===== src/rtl/part_74s157_demux.sv =====
// rtl/part_74s157_demux.sv - rebuilds A/B nibble pairs from a selector-multiplexed bus
module part_74s157_demux (
   input  logic       clk,
   input  logic       reset,
   input  logic [3:0] D,
   input  logic       SEL,
   input  logic       ENB_N,
   output logic [3:0] QA,
   output logic [3:0] QB,
   output logic       out_valid,
   input  logic       out_ready,
   output logic [3:0] sync_err,
   output logic [3:0] ovf_cnt
);

   typedef enum logic {IDLE, GOT_A} state_t;

   state_t     state;
   logic [3:0] sa;

   logic a_evt;
   logic b_evt;
   logic complete;
   logic slot_free;
   logic order_err;

   // Decode strobe/tag into word events and the pair-completion conditions
   always_comb begin
      a_evt     = !ENB_N && !SEL;
      b_evt     = !ENB_N && SEL;
      complete  = (state == GOT_A) && b_evt;
      slot_free = !out_valid || out_ready;
      order_err = ((state == IDLE) && b_evt) || ((state == GOT_A) && a_evt);
   end

   // Pairing FSM, output slot and saturating error counters
   always_ff @(posedge clk or posedge reset) begin
      if (reset) begin
         state     <= IDLE;
         sa        <= 4'h0;
         QA        <= 4'h0;
         QB        <= 4'h0;
         out_valid <= 1'b0;
         sync_err  <= 4'h0;
         ovf_cnt   <= 4'h0;
      end else begin
         // A newer A word always replaces the staged one
         if (a_evt) begin
            sa <= D;
         end

         case (state)
            IDLE:    if (a_evt) state <= GOT_A;
            GOT_A:   if (b_evt) state <= IDLE;
            default: state <= IDLE;
         endcase

         // A completing pair wins over a plain consume, so no bubble appears
         if (complete && slot_free) begin
            QA        <= sa;
            QB        <= D;
            out_valid <= 1'b1;
         end else if (out_valid && out_ready) begin
            out_valid <= 1'b0;
         end

         if (complete && !slot_free && (ovf_cnt != 4'hF)) begin
            ovf_cnt <= ovf_cnt + 4'h1;
         end

         if (order_err && (sync_err != 4'hF)) begin
            sync_err <= sync_err + 4'h1;
         end
      end
   end

endmodule

===== config.mk =====
export PLATFORM = asap7
export DESIGN_NAME = part_74s157_demux
export DESIGN_NICKNAME = d
export VERILOG_FILES = /design/src/rtl/part_74s157_demux.sv
export SDC_FILE = /design/constraint.sdc
export NUM_CORES = 1
export LEC_CHECK = 0
export ABC_AREA = 1
export BUFFER_PORTS_ARGS = -buffer_cell BUFx2_ASAP7_75t_R
export CAP_MARGIN = 20
export CORE_MARGIN = 2
export CORE_UTILIZATION = 30
export CORNER = BC
export CTS_BUF_LIST = BUFx4_ASAP7_75t_R BUFx8_ASAP7_75t_R
export DETAILED_ROUTE_END_ITERATION = 16
export PLACE_DENSITY_LB_ADDON = 0.2
export RECOVER_POWER = 50
export SYNTH_ARGS = -nofsm -noshare
export SYNTH_HDL_FRONTEND = slang
export SYNTH_SLANG_ARGS = --single-unit

===== constraint.sdc =====
# times in ps, capacitances in fF
create_clock -name clk -period 350 [get_ports clk]
set_input_delay 52.5 -clock clk [delete_from_list [all_inputs] [get_ports clk]]
set_output_delay 52.5 -clock clk [all_outputs]
set_load 3 [all_outputs]

==> impl_metrics.ini, run 1 <==
[floorplanning]
dieArea_sq_um = 141
initial_core_util_pct = 31.5
rows = 28
die_w_um = 11.9
ioPinCount = 26
die_h_um = 11.9
core-area_sq_um = 59.2

[timing]
fin_crit_ps = 189
drv_slew = 0
max_freq_mhz = 5280
rsz0062_at_grt = no
hold_viol = 0
tightestPinTransition_ps = 139
setup_ws_ps = 161
maxSlewHeadroom_pct = 56.6
setup_viol = 0
fin_worst_skew_ps = 1.65
period_share_pct = 54.1
setup_tns_ps = 0

[route]
wl_per_cell_um = 1.54
m4WireLength_um = 33
drc = 0
vias_per_cell = 5.13
wirelength_um = 352
drt_pass1_iterations = 4
via_count = 1175
ant_nets = 0
initialDrtViolationCount = 20
m3WireLength_um = 167
m2_length_um = 139

[finish]
area_delta_synth_final_pct = 23.3
final_nets = 183
antennaDiodeCount = 0
drive_above_1_share_pct = 31.8

[cts]
cts_root_buf = BUFx4
cts_buffers = 3
clock_latency_ps = 40
postCtsHoldBufs = 0
cts_sinks = 22
cts_resized = 0
cts_tree = built
cts_setup_buffers = 0
cts.htree.levels = 1
clock_path_buffers = 2
clk_pin_slew_ps = 19

[logic_synthesis]
synth_simple_gate_area_share_pct = 31.6
synth_flop_cell = DFFASRHQNx1
synth_compound_area_share_pct = 13.1
synth.top_cell.area_share_pct = 44.7
synth_fa_ha_area_share_pct = 0
synth_xor_area_share_pct = 2.58
avgSynthCellArea_sq_um = 0.151
synth_top_area_cell = DFFASRHQNx1
ys_seq_area_share_pct = 44.7
synth_comb_area_leader = simple AND/OR/NAND/NOR gates
async_reset_ff_share_pct = 100
synth_cell_types = 24
synthTopCellsByCount = DFFASRHQNx1, INVx1, NOR2x1, AO21x1
ys.warnings.count = 1
syn-cell-area_sq_um = 18.7
ys_ff_latch = 22
synth_area_leaders = DFFASRHQNx1, NOR2x1, OAI21x1, AO21x1, NAND3x2
synth_cells = 124
synth_most_common_cell = DFFASRHQNx1

[critical_path]
endpoint_kind = primary output
crit_required_ps = 298
crit_chain = INVx1 > BUFx2
worstPathArrival_ps = 137
critPathKind = register to primary output
slowest_delay_ps = 57
cp_slowest_cell = DFFASRHQNx1
cp-start-kind = register
path_max_fanout = 4

[pwr]
vdd_drop_max_v = 0.00242
p_total_mw = 0.330
static-leakage-power_nw = 10.9
p_per_area_nw_per_um2 = 14300

[global_route]
grt_overflow = 0
grt_first_pass_wirelength_um = 569
grt_pass1_vias = 1189
grt_start_max_net_pins = 23
grt_use_total_pct = 3.17

[placement]
gp_congestion = 0.529
io_buffers = 25
hpwlAfterDp_um = 287
dp_slack_ps = 189

[flow_run]
cap_viol_max_count = 0

[run_status]
outcome = finished, final reports clean

[min_path]
hp-class = input pin to register
==> critical path, delay by kind of cell, from the launching register on <==
family / cells / cell delay (ps)
buffers and inverters: 2 / 39
flip-flops: 1 / 57
==> layout by cell type (no fill, tap or decap) <==
cell          n
INVx4         1
AND2x4        4
NOR2x1       13
BUFx2        25
NAND3x2       2
NOR3x1        1
NOR2x2        4
OAI21x1       8
AO21x1       10
TIEHIx1      22
NAND2x1       8
BUFx4         3
NAND3x1       6
OR4x1         4
OA21x2        4
XOR2x2        3
AND3x1        4
INVx1        18
INVx3         2
INVx2         5
DFFASRHQNx1  22
AOI21x1       2
NAND2x2       1
AND2x2        1
==> metrics by stage <==
stage / instances / util, % / hold WS (ps) / area, sq um
after floorplan: 145 / - / 38.3 / 19.6
after global placement: 225 / 38.7 / 39.2 / 22.9
after detailed placement: 225 / 38.7 / 39.7 / 22.9
after CTS: 229 / 39.3 / 24.4 / 23.3
after global routing: 229 / 38.9 / 23.7 / 23.0
final: 229 / 38.9 / 24.8 / 23.0
==> sequential cells by signal, summed over array words and instances, names as in the netlist <==
register   count
QA             4
QB             4
out_valid      1
ovf_cnt        4
sa             4
state          1
sync_err       4
==> metal layers <==
metal | part of all wire, % | track usage [%] | vias to the layer above
M1 | - | - | 463
M2 | 39 | 6.57 | 655
M3 | 47 | 6.20 | 46
M4 | 9.4 | 1.61 | 11
M5 | 3.1 | 1.09 | 0
M6 | 0 | 0 | 0
M7 | 0 | 0 | -
==> where the power goes <==
part	switching, mW	internal, mW	total (mW)
registers	0.0170	0.112	0.129
logic	0.0811	0.0654	0.147
clock network	0.0318	0.0223	0.0540
total	0.130	0.200	0.330
==> final cells by class <==
cell class	count	area (sq um)
Sequential cell	22	8.34
Fill cell	322	36.2
Multi-Input combinational cell	75	8.63
Timing Repair Buffer	25	1.82
Tap cell	56	1.63
Inverter	25	1.24
Clock inverter	1	0.0729
Clock buffer	3	0.306
Tie cell	22	0.962
==> final timing paths <==
check,slack [ps],start,cells after the start,to
setup / recovery,161,ovf_cnt[0],2,ovf_cnt[0]
hold / removal,25,D[2],2,sa[2]
setup reg to reg,165,state,5,ovf_cnt[2]
hold reg to reg,39,ovf_cnt[3],1,ovf_cnt[3]
max in group asynchronous,284,reset,2,QB[0]
min in group asynchronous,44,reset,2,ovf_cnt[2]
==> cells by family after synthesis <==
group                  count (synthesis)
XOR/XNOR                               3
other                                  1
AO/OA/AOI/OAI                         24
flip-flops                            22
AND/OR/NAND/NOR                       48
buffers and inverters                 26
No activity file was read; power rests on OpenSTA's default activity.
==> inputs of run 2 (changes only) <==
==> constraint.sdc (replaced) <==
# times in ps, capacitances in fF
create_clock -name clk -period 156 [get_ports clk]
set_input_delay 23.4 -clock clk [delete_from_list [all_inputs] [get_ports clk]]
set_output_delay 23.4 -clock clk [all_outputs]
set_load 3 [all_outputs]
==> impl_metrics.ini, run 2 (synthesized netlist as in run 1, its figures left out) <==
[run_status]
outcome = finished, final reports clean

[route]
m2_length_um = 140
vias_per_cell = 4.95
m3WireLength_um = 169
m4WireLength_um = 31
ant_nets = 0
via_count = 1193
wl_per_cell_um = 1.48
drt_pass1_iterations = 3
wirelength_um = 356
initialDrtViolationCount = 17
drc = 0

[finish]
fin_area_sq_um = 24.3
fillers = 332
drive_above_1_share_pct = 38.4
antennaDiodeCount = 0
multi_input_area_sq_um = 8.82
stdcell_count = 241
seq_area_sq_um = 8.34
final_core_util_pct = 41.0
final_nets = 195
area_delta_synth_final_pct = 30.2
final_cell_mix = BUFx2, DFFASRHQNx1, TIEHIx1, INVx1, NOR2x1
final_common_cell = BUFx2

[cts]
clk_pin_slew_ps = 18
cts_tree = built
cts_buffers = 3
cts_sinks = 22
cts.htree.levels = 1
clock_path_buffers = 2
cts_root_buf = BUFx4
clock_latency_ps = 40

[pwr]
power_frac_seq_pct = 36.1
p_int_mw = 0.480
sw_frac_of_total_pct = 38.7
pwr-share-clk_pct = 15.6
vdd_drop_max_v = 0.00502
switching_power_mw = 0.304
static-leakage-power_nw = 12.0
p_comb_share_pct = 48.3
p_per_area_nw_per_um2 = 32300

[critical_path]
endpoint_kind = primary output
critPathTopFamily = flip-flops
r2r-start = ovf_cnt[0]
cp_slowest_cell = DFFASRHQNx1
cp-startpoint = sync_err[0]
cp-start-kind = register
path_max_fanout = 2
crit_chain = BUFx3 > INVx1 > BUFx3
worstPathArrival_ps = 129
critPathKind = register to primary output
cpMostUsedCell = BUFx3
slowest_delay_ps = 45
crit_required_ps = 133
crit_buf_inv = 3

[global_route]
grt_use_total_pct = 3.23
grt_overflow = 0
grt_pass1_vias = 1220
grt_first_pass_wirelength_um = 570
grt_start_max_net_pins = 23

[timing]
tightestPinTransition_ps = 72.6
max_freq_mhz = 6560
drv_slew = 0
fin_worst_skew_ps = 2.05
maxSlewHeadroom_pct = 77.3
fin_crit_ps = 152
setup_ws_ps = 3.52
hold_viol = 0
period_share_pct = 97.7
setup_viol = 0

[placement]
hpwlAfterDp_um = 292
dp_slack_ps = 15.5
gp_congestion = 0.541
place_area_sq_um = 23.2
dpl.cell_count = 229
io_buffers = 25

[floorplanning]
core-area_sq_um = 59.2
die_h_um = 11.9
die_w_um = 11.9
dieArea_sq_um = 141
ioPinCount = 26
initial_core_util_pct = 31.5
rows = 28

[flow_run]
cap_viol_max_count = 0

[min_path]
hp-class = input pin to asynchronous set/reset pin
run 2: worst register-to-register path, stage by stage, from the launching register on:
cell	delay [ps]
DFFASRHQNx1	47
BUFx3	17
NOR2x1	15
NAND3x1	18
INVx1	16
OAI21x1	10
NAND2x1	10
run 2: power groups by stage:
stage | logic, mW | registers [mW] | clock network (mW)
floorplan | 0.263 | 0.293 | 0
global placement | 0.353 | 0.290 | 0
detailed placement | 0.356 | 0.290 | 0
CTS | 0.380 | 0.284 | 0.125
global route | 0.397 | 0.286 | 0.130
finish | 0.379 | 0.283 | 0.122
run 2: final timing paths:
kind,slack (ps),end,depth (start not counted)
setup / recovery,4,sync_err[0],3
hold / removal,7,sync_err[1],3
setup reg to reg,9,ovf_cnt[1],6
hold reg to reg,40,ovf_cnt[3],1
max in group asynchronous,133,QB[2],3
min in group clk,7,state,2
run 2: final cells by class:
type	count	area share [%]
tie	22	3.96
timing repair buffer	37	11.6
multi-input combinational	75	36.3
clock buffer	3	1.26
sequential	22	34.3
clock inverter	1	0.300
tap	56	6.72
inverter	25	5.46
run 2: stage by stage:
step           hold WS, ps  setup TNS [ps]  total power, mW
2_1_floorplan         26.3               0            0.556
3_3_place_gp          39.5               0            0.642
3_5_place_dp          39.6               0            0.647
4_1_cts               1.77               0            0.788
5_1_grt               5.43         -0.0296            0.813
6_report              6.64               0            0.784
run 2: metal layers:
metal	vias to the layer above	track usage, %	share of wire [%]
M4	14	1.72	8.7
M2	646	6.58	39
M1	486	-	-
M5	0	1.27	3.9
M6	0	0	0
M3	47	6.25	47
M7	-	0	0
run 2: repair_timing:
item,4_1_cts,5_1_grt
gates resized for setup,3,0
endpoints found under the setup margin,2,1
hold buffers,4,0
setup buffers,3,1
hold endpoints to repair,4,0
==> inputs of run 3 (changes only) <==
--- a/config.mk
+++ b/config.mk
@@ -13,8 +13,9 @@
 export CORNER = BC
 export CTS_BUF_LIST = BUFx4_ASAP7_75t_R BUFx8_ASAP7_75t_R
 export DETAILED_ROUTE_END_ITERATION = 16
+export GPL_TIMING_DRIVEN = 0
 export PLACE_DENSITY_LB_ADDON = 0.2
-export RECOVER_POWER = 50
 export SYNTH_ARGS = -nofsm -noshare
 export SYNTH_HDL_FRONTEND = slang
 export SYNTH_SLANG_ARGS = --single-unit
+export TNS_END_PERCENT = 1
==> impl_metrics.ini, run 3 (synthesized netlist as in run 1, its figures left out) <==
[floorplanning]
core-area_sq_um = 59.2
dieArea_sq_um = 141
initial_core_util_pct = 31.5
die_h_um = 11.9
rows = 28
die_w_um = 11.9
ioPinCount = 26

[timing]
max_freq_mhz = 6560
setup_tns_ps = 0
tightestPinTransition_ps = 141
setup_ws_ps = 3.55
period_share_pct = 97.7
maxSlewHeadroom_pct = 56.1
fin_worst_skew_ps = 2.07
fin_crit_ps = 152
setup_viol = 0
rsz0062_at_grt = yes
drv_slew = 0
hold_viol = 0

[critical_path]
cp-start-kind = register
crit_chain = INVx6 > OAI21x1 > INVx2 > NOR2x2 > NAND3x1 > NAND2x1
critPathKind = register to register
crit_required_ps = 193
cp_slowest_cell = DFFASRHQNx1
endpoint_kind = register
path_max_fanout = 6
reg2reg_depth = 6
worstPathArrival_ps = 190
slowest_delay_ps = 68

[route]
drc = 0
wirelength_um = 356
m3WireLength_um = 167
m4WireLength_um = 36
vias_per_cell = 5.10
via_count = 1199
wl_per_cell_um = 1.51
ant_nets = 0
drt_pass1_iterations = 3
m2_length_um = 141
initialDrtViolationCount = 11

[global_route]
grt_use_total_pct = 3.28
grt_start_max_net_pins = 23
grt_pass1_vias = 1235
grt_first_pass_wirelength_um = 591
grt_overflow = 0

[placement]
io_buffers = 24
gp_congestion = 0.527
hpwlAfterDp_um = 282
dpl.cell_count = 225
dp_slack_ps = 5.02

[pwr]
sw_frac_of_total_pct = 39.2
p_per_area_nw_per_um2 = 31900
p_total_mw = 0.763
static-leakage-power_nw = 11.7
vdd_drop_max_v = 0.00528
p_comb_share_pct = 45.8
pwr-share-clk_pct = 16.2
switching_power_mw = 0.299
power_frac_seq_pct = 38.0
p_int_mw = 0.463

[cts]
cts_root_buf = BUFx4
clock_path_buffers = 2
cts.htree.levels = 1
clock_latency_ps = 40
cts_sinks = 22
cts_buffers = 3
cts_tree = built
clk_pin_slew_ps = 19

[finish]
drive_above_1_share_pct = 36.3
fillers = 320
final_common_cell = BUFx2
final_cell_mix = BUFx2, DFFASRHQNx1, TIEHIx1, INVx1, NOR2x1
area_delta_synth_final_pct = 28.0
antennaDiodeCount = 0
stdcell_count = 235
final_nets = 189
final_core_util_pct = 40.4

[run_status]
outcome = finished, final reports clean

[flow_run]
cap_viol_max_count = 0

[min_path]
hp-class = input pin to register
hold-path-cell-count = 2
run 3: per-layer routing:
metal / GRT usage [%] / share of wire [%] / vias to the layer above
M7: 0 / 0 / -
M4: 1.84 / 10 / 11
M6: 0 / 0 / 0
M2: 7.01 / 40 / 658
M1: - / - / 474
M3: 6.29 / 47 / 56
M5: 0.915 / 3.1 / 0
run 3: layout make-up:
| class | count | area (sq um) | area share (%) |
|---|---|---|---|
| Buffer | 1 | 0.146 | 0.610 |
| Clock buffer | 3 | 0.306 | 1.28 |
| Clock inverter | 1 | 0.0729 | 0.305 |
| Inverter | 25 | 1.33 | 5.55 |
| Multi-Input combinational cell | 75 | 8.82 | 36.9 |
| Sequential cell | 22 | 8.34 | 34.9 |
| Tap cell | 56 | 1.63 | 6.83 |
| Tie cell | 22 | 0.962 | 4.03 |
| Timing Repair Buffer | 30 | 2.29 | 9.58 |
run 3: power by group through the flow:
| stage | logic (mW) | registers (mW) | clock network [mW] |
|---|---|---|---|
| final | 0.349 | 0.290 | 0.123 |
| after global routing | 0.369 | 0.293 | 0.131 |
| after CTS | 0.348 | 0.291 | 0.126 |
| after detailed placement | 0.337 | 0.297 | 0 |
| after global placement | 0.334 | 0.296 | 0 |
| after floorplan | 0.263 | 0.293 | 0 |
run 3: repair_timing:
item	CTS	global route
setup buffers	1	1
endpoints found under the hold margin	4	0
hold buffers	4	0
endpoints found under the setup margin	2	4
resized for setup	2	1
run 3: worst paths after layout:
path / to / from / slack (ps)
max: sync_err[0] / state / 4
min: state / ENB_N / 6
max reg2reg: sync_err[0] / state / 4
min reg2reg: ovf_cnt[3] / ovf_cnt[3] / 40
max in group asynchronous: sa[3] / reset / 118
min in group asynchronous: ovf_cnt[1] / reset / 14
run 3: worst max-delay path: cells and delay by family, from the launching register on:
| kind | cells | cell delay [ps] |
|---|---|---|
| compound gates | 1 | 16 |
| simple gates | 3 | 34 |
| flops | 1 | 68 |
| buf+inv | 2 | 29 |
run 3: through the flow:
| stage | cell area [sq um] | hold slack (ps) |
|---|---|---|
| 3_5_place_dp | 23.0 | 39.9 |
| 2_1_floorplan | 19.6 | 26.3 |
| 6_report | 23.9 | 6.43 |
| 4_1_cts | 23.8 | 5.95 |
| 3_3_place_gp | 23.0 | 39.4 |
| 5_1_grt | 23.9 | 6.29 |
